[src/rtl/otp_decryptor.sv]
// ---------------------------------------------------------------------------
// otp_decryptor
//   Receive-side one-time-pad decryptor. A DEPTH-entry pad store is filled
//   from the pad stream. Each tagged ciphertext byte is XORed with the pad in
//   its slot. The pad is burned on use, so a second use of the same slot
//   yields an error result.
//
// Ports
//   clk, rst         system clock; synchronous active-high reset
//   ena              block enable; low stops new pad/ciphertext acceptance
//   pad_valid/ready  pad write stream (pad_idx, pad_data)
//   ct_valid/ready   ciphertext stream (ct_idx, ct_data)
//   pt_valid/ready   plaintext result stream (pt_data, pt_idx, pt_err)
//   slot_valid       per-slot "pad loaded, unused" flags
//   err_cnt          saturating count of error results
// ---------------------------------------------------------------------------
module otp_decryptor #(
  parameter int DATA_W = 8,
  parameter int DEPTH  = 8,
  parameter int IDX_W  = 3
) (
  input  logic              clk,
  input  logic              rst,
  input  logic              ena,
  input  logic              pad_valid,
  output logic              pad_ready,
  input  logic [IDX_W-1:0]  pad_idx,
  input  logic [DATA_W-1:0] pad_data,
  input  logic              ct_valid,
  output logic              ct_ready,
  input  logic [IDX_W-1:0]  ct_idx,
  input  logic [DATA_W-1:0] ct_data,
  output logic              pt_valid,
  input  logic              pt_ready,
  output logic [DATA_W-1:0] pt_data,
  output logic [IDX_W-1:0]  pt_idx,
  output logic              pt_err,
  output logic [DEPTH-1:0]  slot_valid,
  output logic [7:0]        err_cnt
);

  typedef enum logic [1:0] {
    IDLE   = 2'd0,
    LOOKUP = 2'd1,
    HOLD   = 2'd2
  } state_t;

  state_t state, state_nxt;

  logic [DATA_W-1:0] mem [DEPTH];
  logic [IDX_W-1:0]  ct_idx_p0;
  logic [DATA_W-1:0] ct_data_p0;

  logic              pad_fire;
  logic              ct_fire;
  logic              slot_hit;
  logic [DATA_W-1:0] pad_rd;

  function automatic logic [7:0] sat_inc(input logic [7:0] v);
    return (v == 8'hFF) ? v : v + 8'd1;
  endfunction

  assign pad_ready = ena;
  assign ct_ready  = ena & (state == IDLE);
  assign pad_fire  = pad_valid & pad_ready;
  assign ct_fire   = ct_valid & ct_ready;

  // Registered values, so this reflects the store before any same-cycle pad write.
  assign slot_hit  = slot_valid[ct_idx_p0];
  assign pad_rd    = mem[ct_idx_p0];

  always_comb begin
    state_nxt = state;
    case (state)
      IDLE:    if (ct_fire) state_nxt = LOOKUP;
      LOOKUP:  state_nxt = HOLD;
      HOLD:    if (pt_ready) state_nxt = IDLE;
      default: state_nxt = IDLE;
    endcase
  end

  always_ff @(posedge clk) begin
    if (rst) state <= IDLE;
    else     state <= state_nxt;
  end

  // ---- stage p0: capture accepted ciphertext ----
  always_ff @(posedge clk) begin
    if (ct_fire) begin
      ct_idx_p0  <= ct_idx;
      ct_data_p0 <= ct_data;
    end
  end

  // Burn comes first so that a same-cycle pad write to that slot wins.
  always_ff @(posedge clk) begin
    if (rst) begin
      slot_valid <= '0;
      for (int i = 0; i < DEPTH; i++) mem[i] <= '0;
    end else begin
      if (state == LOOKUP && slot_hit) slot_valid[ct_idx_p0] <= 1'b0;
      if (pad_fire) begin
        mem[pad_idx]        <= pad_data;
        slot_valid[pad_idx] <= 1'b1;
      end
    end
  end

  // ---- stage p1: lookup, decrypt and hold result ----
  always_ff @(posedge clk) begin
    if (rst) begin
      pt_valid <= 1'b0;
      pt_data  <= '0;
      pt_idx   <= '0;
      pt_err   <= 1'b0;
      err_cnt  <= '0;
    end else if (state == LOOKUP) begin
      pt_valid <= 1'b1;
      pt_idx   <= ct_idx_p0;
      if (slot_hit) begin
        pt_data <= pad_rd ^ ct_data_p0;
        pt_err  <= 1'b0;
      end else begin
        pt_data <= '0;
        pt_err  <= 1'b1;
        err_cnt <= sat_inc(err_cnt);
      end
    end else if (state == HOLD && pt_ready) begin
      pt_valid <= 1'b0;
    end
  end

endmodule

[config.mk]
export PLATFORM = asap7
export DESIGN_NAME = otp_decryptor
export DESIGN_NICKNAME = d
export VERILOG_FILES = /design/src/rtl/otp_decryptor.sv
export SDC_FILE = /design/constraint.sdc
export NUM_CORES = 1
export LEC_CHECK = 0
export BUFFER_PORTS_ARGS = -buffer_cell BUFx4_ASAP7_75t_R
export CAP_MARGIN = 20
export CORE_UTILIZATION = 35
export CORNER = TC
export DETAILED_ROUTE_END_ITERATION = 10
export HOLD_SLACK_MARGIN = 12.0
export PLACE_DENSITY = 0.63
export SLEW_MARGIN = 5
export SYNTH_ARGS = -nofsm -noshare
export SYNTH_HDL_FRONTEND = slang
export SYNTH_SLANG_ARGS = --single-unit
[constraint.sdc]
# times in ps, capacitances in fF
create_clock -name clk -period 390 [get_ports clk]
set_input_delay 58.5 -clock clk [delete_from_list [all_inputs] [get_ports clk]]
set_output_delay 58.5 -clock clk [all_outputs]
set_load 1 [all_outputs]
==> results of run 1 <==
==> cells in the mapped netlist <==
master / count / area (um2)
BUFx6f: 3 / 0.437
INVx2: 1 / 0.0583
XOR2x2: 4 / 0.642
OR4x1: 9 / 0.919
NOR2x1: 18 / 1.57
OR5x1: 1 / 0.117
AND3x2: 1 / 0.102
AND3x1: 2 / 0.175
BUFx2: 29 / 2.11
AO21x1: 44 / 3.85
OR2x2: 2 / 0.175
OAI21x1: 5 / 0.583
AND2x2: 26 / 2.27
OR3x1: 13 / 1.14
XNOR2x1: 3 / 0.525
DFFHQNx1: 109 / 31.8
NAND2x1: 22 / 1.92
AOI21x1: 9 / 1.05
AO32x2: 2 / 0.262
BUFx3: 4 / 0.350
AOI211x1: 2 / 0.350
OA22x2: 4 / 0.583
AND4x1: 6 / 0.612
OA21x2: 4 / 0.408
INVx1: 105 / 4.59
NOR3x1: 1 / 0.160
XNOR2x2: 1 / 0.160
AO32x1: 66 / 7.70
OAI22x1: 8 / 1.17
OA211x2: 33 / 3.85
INVx4: 1 / 0.0875
==> area by class of cell <==
type                       instances  area [um2]  area share
sequential                       109        31.8       0.398
multi-input combinational        286        30.3       0.379
timing repair buffer              73        7.16      0.0895
inverter                         107        4.74      0.0593
tap                              102        2.97      0.0372
clock buffer                      14        2.55      0.0319
clock inverter                     2       0.437     0.00547
==> how the worst min path moves through the flow <==
| stage | endpoint | slack [ps] | depth (start not counted) |
|---|---|---|---|
| final | state[1]$_SDFFE_PP0P_ | 18 | 2 |
| after global routing | register | 13 | 2 |
| after CTS | ct_data_p0[0]$_DFFE_PP_ | 12 | 2 |
| after detailed placement | pt_data[6]$_SDFFE_PP0P_ | 53 | 1 |
| after global placement | pt_data[6]$_SDFFE_PP0P_ | 52 | 1 |
| after floorplan | pt_data[1]$_SDFFE_PP0P_ | 50 | 1 |
==> per-layer routing <==
metal | track usage | up-vias | wire length, um
M7 | 0 | - | 0
M6 | 0 | 0 | 0
M5 | 0.0157 | 0 | 46
M4 | 0.0249 | 51 | 121
M3 | 0.140 | 266 | 730
M2 | 0.148 | 2624 | 560
M1 | - | 1975 | -
==> power groups by stage <==
stage | logic, W | registers (W) | clock network, W
floorplan | 0.000119 | 0.000368 | 0
finish | 0.000134 | 0.000361 | 0.000251
detailed placement | 0.000132 | 0.000376 | 0
CTS | 0.000133 | 0.000362 | 0.000255
global placement | 0.000131 | 0.000376 | 0
global route | 0.000139 | 0.000363 | 0.000262
==> logic make-up after synthesis <==
kind of cell | Yosys count
AO/OA/AOI/OAI | 177
AND/OR/NAND/NOR | 101
flip-flops | 109
buffers and inverters | 143
XOR/XNOR | 8
==> sequential cells by signal (all words and copies together) (netlist names), named ones only <==
| register | count |
|---|---|
| mem | 64 |
| ct_data_p0 | 8 |
| err_cnt | 8 |
| pt_data | 8 |
| slot_valid | 8 |
| ct_idx_p0 | 3 |
| pt_idx | 3 |
| state | 2 |
| pt_err | 1 |
| pt_valid | 1 |
==> metrics by stage <==
| stage | util | hold WS [ps] |
|---|---|---|
| after CTS | 0.411 | 12.0 |
| after global routing | 0.413 | 12.8 |
| after detailed placement | 0.395 | 52.9 |
| after global placement | 0.395 | 52.4 |
| after floorplan | - | 50.5 |
| final | 0.413 | 17.9 |
==> results, run 1 <==
- The final hold violation count is 0.
- The setup slack of the most critical reg-to-reg path is 66 ps.
- Summed over all nets, the switching power comes to 0.000196 W.
- The total clock sinks is 109.
- The clock tree synthesis step divided the H-tree into 3 levels.
- The routed via count is 4916.
- The number of nets produced by synthesis is between 500 and 600.
- Of the total synthesized cell area, the portion taken by full adders, half adders and majority gates is 0.
- Buffers inserted during clock tree synthesis total 9.
- The largest net degree at the start of global routing is 37.
- The warning count from the yosys run is 1.
- In the final layout, the share of cells above drive strength 1 is 0.284.
- The routability-driven placement congestion ratio is 0.581.
- The post-CTS setup buffer count is 0.
- The least setup slack across all paths after layout is 65.7 ps.
- In this run the count of I/O pins placed on the die edge is 59.
- The post-route clock skew is 5.49 ps.
- The clock-pin slew reported for the worst setup and hold paths after clock tree synthesis is 32 ps.
- Traced cell by cell, the critical path runs through INVx1, AND2x2, AO32x2, NOR2x1, OR3x1, OAI22x1.
- Setup violations remaining at the end of the flow were counted as 0.
- The initial utilization of the core area, before any placement, comes to 0.361.
- After clock tree synthesis, the flow added hold-fix buffers numbering 3.
- After global routing the overflow that remains totals 0.
- The die outline width is 16.1 um.
- The endpoint of the most critical register-to-register path is pt_data[3]$_SDFFE_PP0P_.
- The startpoint kind of the worst setup timing path is a register.
- The worst slack at placement is 80.6 ps.
- The max-slew headroom at the worst pin is 0.561.
- The clock share of power is 0.337.
- After clock tree synthesis, the repair step resized 0 gates.
- Synthesis handed over a netlist of roughly 540 instances.
- The total placed cells including tap cells is 668.
- Counting along the longest clock path gives a buffer depth of 2.
- The first-pass GRT wire length is around 2300 um.
- Setup repair after global routing left no endpoint under its margin.
- The worst vdd rail ir drop is 0.00324 V.
- The number of global-route vias before repair is 4598.
- The share of total power dissipated in sequential elements is 0.484.
- The total design power is around 0.00075 W.
- Before antenna repair, the detailed router went through 6 iterations.
- Once detail routing completed, the nets flagged for antenna violations numbered 0.
- In this run the cell area of the synthesized design comes to between 60 and 70 um2.
- Buffers placed on the I/O ports in this run total 58.
- The aggregate negative setup slack is 0 ps.
- For this run, the number of standard cells in the final layout without fillers is 693.
- The flow ran to the end, and the final reports show no timing, DRC or antenna violations.
- Data arrives at the worst endpoint at 376 ps.
- The starting DRC count in detailed routing is 114.
- The antenna diode instance count is 0.
- Leaving out fill and tap cells, the most frequent cells in the layout are DFFHQNx1, INVx1, BUFx4.
- The cell with the biggest individual delay on the critical path is DFFHQNx1.
- For this design the ratio of total power to cell area is 9340 nW/um2.
- Summed over all layers, the routed wires come to 1460 um.
- The longest individual stage delay on the worst path is between 80 and 90 ps.
- The final cycle utilization of the critical path is 0.831.
- Synthesis instantiated 31 different standard cells from the library.
- Data on the critical path is required at its endpoint by 442 ps.
- The startpoint identified for the worst register-to-register timing path is ct_idx_p0[1]$_DFFE_PP_.
- The cell sitting at the root of the clock tree is a BUFx4.
- The internal power contribution is 0.000551 W.
- For this run, design rule violations remaining after detail routing come to 0.
- In this run the worst path has a maximum fanout of 11.
- The endpoint of the worst setup timing path is pt_data[3]$_SDFFE_PP0P_.
- The number of maximum-capacitance violations is 0.
- The die covers 260 um2.
- Of the total synthesized cell area, the portion taken by AND, OR, NAND and NOR gates is 0.132.
- The layout has around 950 filler cells.
- Together, buffers and inverters on the worst path number 1.
- For this run, the register share of the synthesized area comes to 0.456.
- The analysis attributes to cell leakage a power of 71.9 nW.
- Counting cells, the worst reg-to-reg path comes to 6.
- The origin of the worst setup path is ct_idx_p0[1]$_DFFE_PP_.
- The XOR/XNOR share of the synthesized area is 0.0190.
- The compound-cell area share of the yosys netlist came to 0.284.
- The post-layout instance area is 79.9 um2.
- The combinational family with the most area after synthesis is compound AO/OA/AOI/OAI gates.
- The vertical die dimension is between 15 and 20 um.
- The proportion of total power due to net switching is 0.262.
- Leaving out fill and tap cells, the most frequent cell in the layout is DFFHQNx1.
- The largest delay contributor family on the critical path is simple AND/OR/NAND/NOR gates.
- For this run, the total global-route usage over all layers was measured as 0.0677.
- A synthesized cell averages 0.130 um2.
- In this run, synthesis produced a sequential element count of 109.
- Static timing analysis puts the maximum clock frequency at 3.08 GHz.
- The layout overhead on the synthesized area is 14.7%.
- Summed over all nets, the half-perimeter wirelength after detailed placement is 1060 um.
- The critical path crosses 6 cells after its start point.
- The routed via count divided by cell count is ~7.
- The part of the power in combinational logic is 0.179.
- In this run the most critical hold path is launched from rst.
- The number of nets in the final layout is 614.
- The floorplan step defined a core boundary enclosing 193 um2.
- The max-slew violation total from the final report is 0.
- The TritonCTS clock tree is built.
- After detailed routing, the average wire length per cell comes to 2.10 um.
- The worst setup path is captured at a register.
- The setup path with the least slack is of type register to register.
- Subtracting the final worst setup slack from the clock period gives 324 ps.
- Once placement finished, the instance area stood at 76.3 um2.
- The insertion delay to the later sink of the worst-skew pair is ~69 ps.
- The measured slew at the worst slew-check pin is ~140 ps.
- The worst min-delay path category is input pin to register.
- The number of placement rows is 51.
Note: power is estimated with default switching activity, not from simulation.
==> inputs of run 2 (changes only) <==
--- a/config.mk
+++ b/config.mk
@@ -5,6 +5,7 @@
 export SDC_FILE = /design/constraint.sdc
 export NUM_CORES = 1
 export LEC_CHECK = 0
+export ABC_AREA = 1
 export BUFFER_PORTS_ARGS = -buffer_cell BUFx4_ASAP7_75t_R
 export CAP_MARGIN = 20
 export CORE_UTILIZATION = 35
==> constraint.sdc (replaced) <==
# times in ps, capacitances in fF
create_clock -name clk -period 320 [get_ports clk]
set_input_delay 48 -clock clk [delete_from_list [all_inputs] [get_ports clk]]
set_output_delay 48 -clock clk [all_outputs]
set_load 1 [all_outputs]
==> run 2 against run 1 <==
Synthesized area rose by 26%. Combinational power is 67% higher. Clock skew increased by 1.7 ps. Total power rose by 27%. Register-to-register slack worse by 19 ps. Final cell count rose by 31%.
==> results, run 2 <==
- Status: complete, no violations (unchanged).
- The data arrival time of the critical path is 260 ps (was 376 ps).
- The total placed cells including tap cells is 881 (was 668).
- The measured slew at the worst slew-check pin is 102 ps (was 141 ps).
- RSZ-0062 raised after global routing: false (unchanged).
- The register bit total from synthesis came to 109 (unchanged).
- The final cycle utilization of the critical path is 0.963.
- The worst min-delay path category is input pin to register (unchanged).
- The count of pins on the block boundary is 59 (unchanged).
- The top register by number of flip-flops was mem (unchanged).
- The largest fanout on the critical path was 12 (was 11).
- The number of distinct standard cells referenced by the synthesized netlist is 24 (was 31).
- The power density over cell area was 9490 nW/um2 (was 9340 nW/um2).
- The fraction of registers with async set or reset after synthesis came to 0 (unchanged).
- The die outline width is 17.9 um (was 16.1 um).
- The least setup slack across all paths after layout is 12.0 ps (was 65.7 ps).
- The routed via count is 6052 (was 4916).
- The register area share after synthesis is 0.361 (was 0.456).
- The worst vdd rail ir drop is 0.00382 V (was 0.00324 V).
- The multi-input logic area was 47.3 um2 (was 30.3 um2).
- The number of global-route vias before repair is 5413 (was 4598).
- The count of unresolved DRC violations after routing came to 0 (unchanged).
- The combined area of all synthesized cells is 88.2 um2 (was 69.7 um2).
- The synthesized area per cell is 0.122 um2 (was 0.130 um2).
- The flip-flop count of the largest register after layout is 64 (unchanged).
- The maximum level of the CTS H-tree came to 3 (unchanged).
- The cell with the biggest individual delay on the critical path is DFFHQNx1 (unchanged).
- The startpoint kind of the worst setup timing path is a register (unchanged).
- The number of nets in the final layout is 817 (was 614).
- The aggregate negative setup slack came to 0 ps (unchanged).
- The data required time at the worst endpoint is 272 ps (was 442 ps).
- The share of Yosys cell area claimed by the top area cell type is 0.361 (was 0.456).
- The number of maximum-capacitance violations is 0 (unchanged).
- The number of fill cells was 1281 (was 946).
- The number of nets produced by synthesis is 752 (was 566).
- Commonest non-fill, non-tap cells in the layout: INVx1, DFFHQNx1, AOI21x1 (was DFFHQNx1, INVx1, BUFx4).
- The warning count from the yosys run is 1 (unchanged).
- The routed via count divided by cell count is 6.65 (was 7.09).
- The placeable core region is 248 um2 (was 193 um2).
- The post-synthesis cell type with the largest combined area was DFFHQNx1 (unchanged).
- The storage element area is 31.8 um2 (about the same).
- The most frequently used cell type in the post-synthesis netlist was INVx1 (was DFFHQNx1).
- The max-slew headroom at the worst pin is 0.680 (was 0.561).
- The count of nets left with antenna violations after detail routing is 0 (unchanged).
- The leading cell type in the layout, fill and taps excluded was INVx1 (was DFFHQNx1).
- Commonest cells post-synth: INVx1, DFFHQNx1, AOI21x1 (was DFFHQNx1, INVx1, AO32x1).
- The vertical die dimension is 17.9 um (was 16.1 um).
- The post-CTS setup buffer count is 0 (unchanged).
- The count of endpoints failing setup in the final report is 0 (unchanged).
- The routability-driven placement congestion ratio came to 0.544 (was 0.581).
- The post-layout instance count excluding filler cells came to 910 (was 693).
- Series of cell instances along the critical path: BUFx4f, AND3x2, BUFx4f, BUFx4 (was INVx1, AND2x2, AO32x2, NOR2x1, OR3x1, OAI22x1).
- The final hold violation count is 0 (unchanged).
- The buffer type at the clock tree root is BUFx4 (unchanged).
- The largest buffer count on any clock path is 2 (unchanged).
- The layout overhead on the synthesized area is 13.5% (was 14.7%).
- The number of optimization iterations in the first detailed-route pass is 4 (was 6).
- The number of placement rows came to 58 (was 51).
- The TritonCTS buffer count is 9 (unchanged).
- The first-pass GRT wire length is 2870 um (was 2270 um).
- The synthesized instance count is 724 (was 538).
- The TritonCTS clock tree is built (unchanged).
- The half-perimeter wire length after placement was 1400 um (was 1060 um).
- The setup slack of the most critical reg-to-reg path came to 47 ps (was 66 ps).
- The shortest clock period the worst path allows after layout is 308 ps.
- The max-slew violation total from the final report is 0 (unchanged).
- The largest net degree at the start of global routing is 41 (was 37).
- Static timing analysis puts the maximum clock frequency at 3.25 GHz.
- The antenna diode instance count is 0 (unchanged).
- The leakage power is 88.3 nW (was 71.9 nW).
- The starting DRC count in detailed routing was 90 (was 114).
- The total clock sinks was 109 (unchanged).
- The total wire length was 1820 um (was 1460 um).
- The total congestion overflow came to 0 (unchanged).
- The category of the most critical setup path was register to output pin (was register to register).
- The area of the die came to 319 um2 (was 260 um2).
- The post-route clock skew is 7.21 ps (was 5.49 ps).
- The post-detailed-route wirelength per cell is 2.00 um (was 2.10 um).
- The number of I/O port buffers came to 58 (unchanged).
- The capturing element type of the critical path is an output pin (was register).
- Among the stages of the critical path, the cell type that occurs most often is BUFx4f.
- The insertion delay to the later sink of the worst-skew pair is 72 ps (was 69 ps).
- The total routing resource utilization after global routing was 0.0702 (was 0.0677).
- The worst slack at placement is 50.1 ps (was 80.6 ps).
- Leading cell types by total area after synthesis: DFFHQNx1, AOI21x1, AO22x1 (was DFFHQNx1, AO32x1, INVx1).
- The share of layout cells above drive strength 1 is 0.199 (was 0.284).
- The flip-flop cell with the highest count after synthesis is DFFHQNx1 (unchanged).
- The effective utilization at floorplan came to 0.356 (was 0.361).
- The longest individual stage delay on the worst path is 63 ps (was 90 ps).
- The clock-pin slew reported for the worst setup and hold paths after clock tree synthesis is 35 ps (was 32 ps).
## run 2: repair_timing
action	CTS	global route
gates resized for setup	1	2
setup endpoints to repair	1	1
hold buffers	10	3
endpoints found under the hold margin	72	3
## run 2: report_power, final
group          total, W  switching (W)  internal, W
logic          0.000224       0.000147    0.0000772
clock network  0.000295       0.000157     0.000137
registers      0.000431      0.0000107     0.000420
total          0.000950       0.000315     0.000635
## run 2: cells by family (layout without fill, tap and decap cells)
family	Yosys count	in the layout	share of synthesized area
AOI/OAI and AO/OA	251	251	0.335
buffers and inverters	175	245	0.103
and+or+nand+nor	182	182	0.189
xor gates and xnor gates	7	7	0.0127
DFF	109	109	0.361
## run 2: worst paths after layout
path	cells after the start	to	startpoint
max	4	ct_ready	state[1]$_SDFFE_PP0P_
min	3	ct_data_p0[4]$_DFFE_PP_	ct_data[4]
max reg2reg	9	pt_data[5]$_SDFFE_PP0P_	ct_idx_p0[0]$_DFFE_PP_
min reg2reg	1	pt_err$_SDFFE_PP0P_	pt_err$_SDFFE_PP0P_
## run 2: area by class of cell
type | count | share of cell area
Timing Repair Buffer | 88 | 0.0858
Tap cell | 116 | 0.0338
Multi-Input combinational cell | 440 | 0.473
Clock buffer | 12 | 0.0200
Inverter | 141 | 0.0626
Clock inverter | 4 | 0.00757
Sequential cell | 109 | 0.318
## run 2: layer usage
| metal | vias up | global-route usage | wire [um] |
|---|---|---|---|
| M1 | 2477 | - | - |
| M2 | 3298 | 0.186 | 870 |
| M3 | 230 | 0.123 | 790 |
| M4 | 45 | 0.0164 | 106 |
| M5 | 2 | 0.0198 | 48 |
| M6 | 0 | 0 | 0 |
| M7 | - | 0 | 0 |
## run 2: stage by stage
step	hold slack (ps)	util	cell area [um2]	power, W
4_1_cts	13.3	0.403	99.8	0.000953
5_1_grt	13.0	0.404	100	0.000976
6_report	16.8	0.404	100	0.000950
3_5_place_dp	61.4	0.389	96.3	0.000672
3_3_place_gp	62.1	0.389	96.3	0.000672
2_1_floorplan	55.1	-	88.2	0.000635
## run 2: critical path: cells and delay by family (launching register included)
family / cells / cell delay, ps
flip-flops: 1 / 63
buffers and inverters: 3 / 85
AND/OR/NAND/NOR: 1 / 41
==> inputs of run 3 (changes only) <==
--- a/config.mk
+++ b/config.mk
@@ -8,11 +8,11 @@
 export ABC_AREA = 1
 export BUFFER_PORTS_ARGS = -buffer_cell BUFx4_ASAP7_75t_R
 export CAP_MARGIN = 20
-export CORE_UTILIZATION = 35
+export CORE_UTILIZATION = 28
 export CORNER = TC
 export DETAILED_ROUTE_END_ITERATION = 10
 export HOLD_SLACK_MARGIN = 12.0
-export PLACE_DENSITY = 0.63
+export PLACE_DENSITY = 0.55
 export SLEW_MARGIN = 5
 export SYNTH_ARGS = -nofsm -noshare
 export SYNTH_HDL_FRONTEND = slang
==> run 3 against run 2 <==
Flip-flop and latch count did not move. Routed wire length increased by 6.8%. Register-to-register slack is essentially flat. Count of clock-buffer cells in the layout decreased by 1. Maximum frequency rose by 3.3%. Critical path type unchanged.
==> results, run 3 (synthesis results as in run 2) <==
- The worst vdd rail ir drop is 0.00242 V (was 0.00382 V).
- The largest fanout on the critical path was 12 (unchanged).
- The count of pins on the block boundary is 59 (unchanged).
- The buffer type at the clock tree root was BUFx4 (unchanged).
- Commonest non-fill, non-tap cells in the layout: INVx1, DFFHQNx1, AOI21x1 (unchanged).
- The proportion of total power due to net switching is 0.338 (was 0.332).
- The number of global-route vias before repair is 5409 (was 5413).
- The first-pass GRT wire length is 2970 um (was 2870 um).
- The total routing resource utilization after global routing is 0.0618 (was 0.0702).
- The origin of the worst setup path is state[1]$_SDFFE_PP0P_ (unchanged).
- RSZ-0062 raised after global routing: false (unchanged).
- Status: complete, no violations (unchanged).
- The aggregate negative setup slack was 0 ps (unchanged).
- The worst-case reg-to-reg path depth is 9 (unchanged).
- The capturing element type of the critical path is an output pin (unchanged).
- The effective utilization at floorplan came to 0.284 (was 0.356).
- The count of cells along the worst hold path is 3 (unchanged).
- The least setup slack across all paths after layout is 21.9 ps (was 12.0 ps).
- The final cycle utilization of the critical path was 0.932 (was 0.963).
- The M3 routed wirelength is 848 um (was 790 um).
- The total placed cells including tap cells is 896 (was 881).
- The layout overhead on the synthesized area came to 14.0% (was 13.5%).
- The worst min-delay path category is input pin to register (unchanged).
- The launching point of the worst reg2reg path is ct_idx_p0[0]$_DFFE_PP_ (unchanged).
- The antenna diode instance count is 0 (unchanged).
- The leakage power is 87.9 nW (was 88.3 nW).
- The data arrival time of the critical path is 250 ps (was 260 ps).
- The cell with the biggest individual delay on the critical path is DFFHQNx1 (unchanged).
- The clock-pin slew reported for the worst setup and hold paths after clock tree synthesis was 33 ps (was 35 ps).
- The number of I/O port buffers is 58 (unchanged).
- The number of fill cells is 1459 (was 1281).
- The category of the most critical setup path is register to output pin (unchanged).
- The count of endpoints failing setup in the final report is 0 (unchanged).
- The largest buffer count on any clock path is 2 (unchanged).
- The share of the core filled with cells was 0.323 (was 0.404).
- The post-layout instance count excluding filler cells is 928 (was 910).
- The TritonCTS clock tree is built (unchanged).
- The starting DRC count in detailed routing was 89 (was 90).
- The worst hold path startpoint is ct_data[3] (was ct_data[4]).
- The setup slack of the most critical reg-to-reg path is 47 ps (about the same).
- The switching power total came to 0.000305 W (was 0.000315 W).
- The total congestion overflow is 0 (unchanged).
- The measured slew at the worst slew-check pin was 103 ps (was 102 ps).
- The cell occurring most often along the worst timing path is BUFx4f (unchanged).
- The startpoint kind of the worst setup timing path was a register (unchanged).
- The top register by number of flip-flops is mem (unchanged).
- The total wire length is 1940 um (was 1820 um).
- The number of placement rows is 65 (was 58).
- The max-slew headroom at the worst pin is 0.677 (was 0.680).
- The data required time at the worst endpoint is 272 ps (about the same).
- The worst slack at placement is 51.8 ps (was 50.1 ps).
- The total clock sinks is 109 (unchanged).
- The die outline width is 19.7 um (was 17.9 um).
- The area of the die is 390 um2 (was 319 um2).
- The maximum level of the CTS H-tree came to 3 (unchanged).
- The max-slew violation total from the final report is 0 (unchanged).
- The clock share of power is 0.269 (was 0.310).
- The flip-flop count of the largest register after layout is 64 (unchanged).
- The number of nets in the final layout is 821 (was 817).
- The timing-limited maximum frequency came to 3.35 GHz (was 3.25 GHz).
- The internal power contribution is 0.000597 W (was 0.000635 W).
- The sum of M4 wire segment lengths after detailed routing came to 91 um (was 106 um).
- The count of unresolved DRC violations after routing is 0 (unchanged).
- The tightest hold margin was 16.6 ps (was 16.8 ps).
- The longest individual stage delay on the worst path came to 62 ps (was 63 ps).
- Series of cell instances along the critical path: BUFx4f, AND3x4, BUFx4f, BUFx4 (was BUFx4f, AND3x2, BUFx4f, BUFx4).
- The post-CTS setup buffer count is 0 (unchanged).
- The vertical die dimension is 19.7 um (was 17.9 um).
- The share of layout cells above drive strength 1 was 0.203 (was 0.199).
- The routability-driven placement congestion ratio was 0.553 (was 0.544).
- The number of optimization iterations in the first detailed-route pass is 3 (was 4).
- The TritonCTS buffer count is 9 (unchanged).
- The placeable core region is 311 um2 (was 248 um2).
- The insertion delay to the later sink of the worst-skew pair is 71 ps (was 72 ps).
- The number of maximum-capacitance violations was 0 (unchanged).
- The power density over cell area is 8980 nW/um2 (was 9490 nW/um2).
- The largest net degree at the start of global routing is 37 (was 41).
- The post-route clock skew is 5.79 ps (was 7.21 ps).
- The part of the power in combinational logic is 0.254 (was 0.236).
- The routed via count came to 6031 (was 6052).
- The leading cell type in the layout, fill and taps excluded is INVx1 (unchanged).
- The final hold violation count is 0 (unchanged).
- The half-perimeter wire length after placement is 1520 um (was 1400 um).
- The count of nets left with antenna violations after detail routing is 0 (unchanged).
- The M2 wire length is 937 um (was 870 um).
- The sequential fraction of design power was 0.477 (was 0.454).
- The post-detailed-route wirelength per cell is 2.09 um (was 2.00 um).
- The routed via count divided by cell count came to 6.50 (was 6.65).
- The shortest clock period the worst path allows after layout was 298 ps (was 308 ps).
## run 3: cell count changes in the layout (fill, tap and decap cells not counted)
cell / delta
BUFx2: +3
BUFx4f: +1
BUFx3: -2
AND3x4: +1
INVx5: +2
BUFx6f: +3
INVx3: +2
INVx8: -3
BUFx10: -1
AND3x2: -1
BUFx24: -1
## run 3: stage by stage
stage,power (W),instance area (um2)
2_1_floorplan,0.000635,88.2
3_3_place_gp,0.000676,97.0
3_5_place_dp,0.000675,97.0
4_1_cts,0.000906,100
5_1_grt,0.000931,100
6_report,0.000903,100
## run 3: repair_timing
item	in CTS	in global routing
setup endpoints to repair	1	1
endpoints found under the hold margin	72	5
hold buffers	11	5
resized for setup	1	3
## run 3: layout make-up
| type | instances | area (um2) | area share |
|---|---|---|---|
| clock buffers | 11 | 1.47 | 0.0147 |
| clock inverters | 5 | 0.671 | 0.00667 |
| inverters | 141 | 6.27 | 0.0624 |
| multi-input cells | 440 | 47.4 | 0.472 |
| flip-flops and latches | 109 | 31.8 | 0.316 |
| well taps | 130 | 3.79 | 0.0377 |
| repair buffers | 92 | 9.07 | 0.0902 |
## run 3: worst max-delay path, delay by kind of cell (launching register included)
family	cells	cell delay (ps)
buf+inv	3	83
simple gates	1	34
flops	1	62
## run 3: path summary, 6_finish.rpt
check / end
worst min-delay path: ct_data_p0[3]$_DFFE_PP_
worst max-delay path: ct_ready
worst min register to register: pt_err$_SDFFE_PP0P_
worst max register to register: pt_data[5]$_SDFFE_PP0P_
## run 3: power by group through the flow
stage / logic, W / registers, W / clock network, W
floorplan: 0.000189 / 0.000446 / 0
global placement: 0.000227 / 0.000449 / 0
detailed placement: 0.000227 / 0.000449 / 0
CTS: 0.000229 / 0.000431 / 0.000246
global route: 0.000242 / 0.000432 / 0.000257
finish: 0.000229 / 0.000431 / 0.000243
## run 3: per-layer routing
layer | part of all wire | vias up | track usage
M1 | - | 2485 | -
M2 | 0.48 | 3314 | 0.161
M3 | 0.44 | 186 | 0.108
M4 | 0.047 | 46 | 0.0126
M5 | 0.032 | 0 | 0.0222
M6 | 0 | 0 | 0
M7 | 0 | - | 0
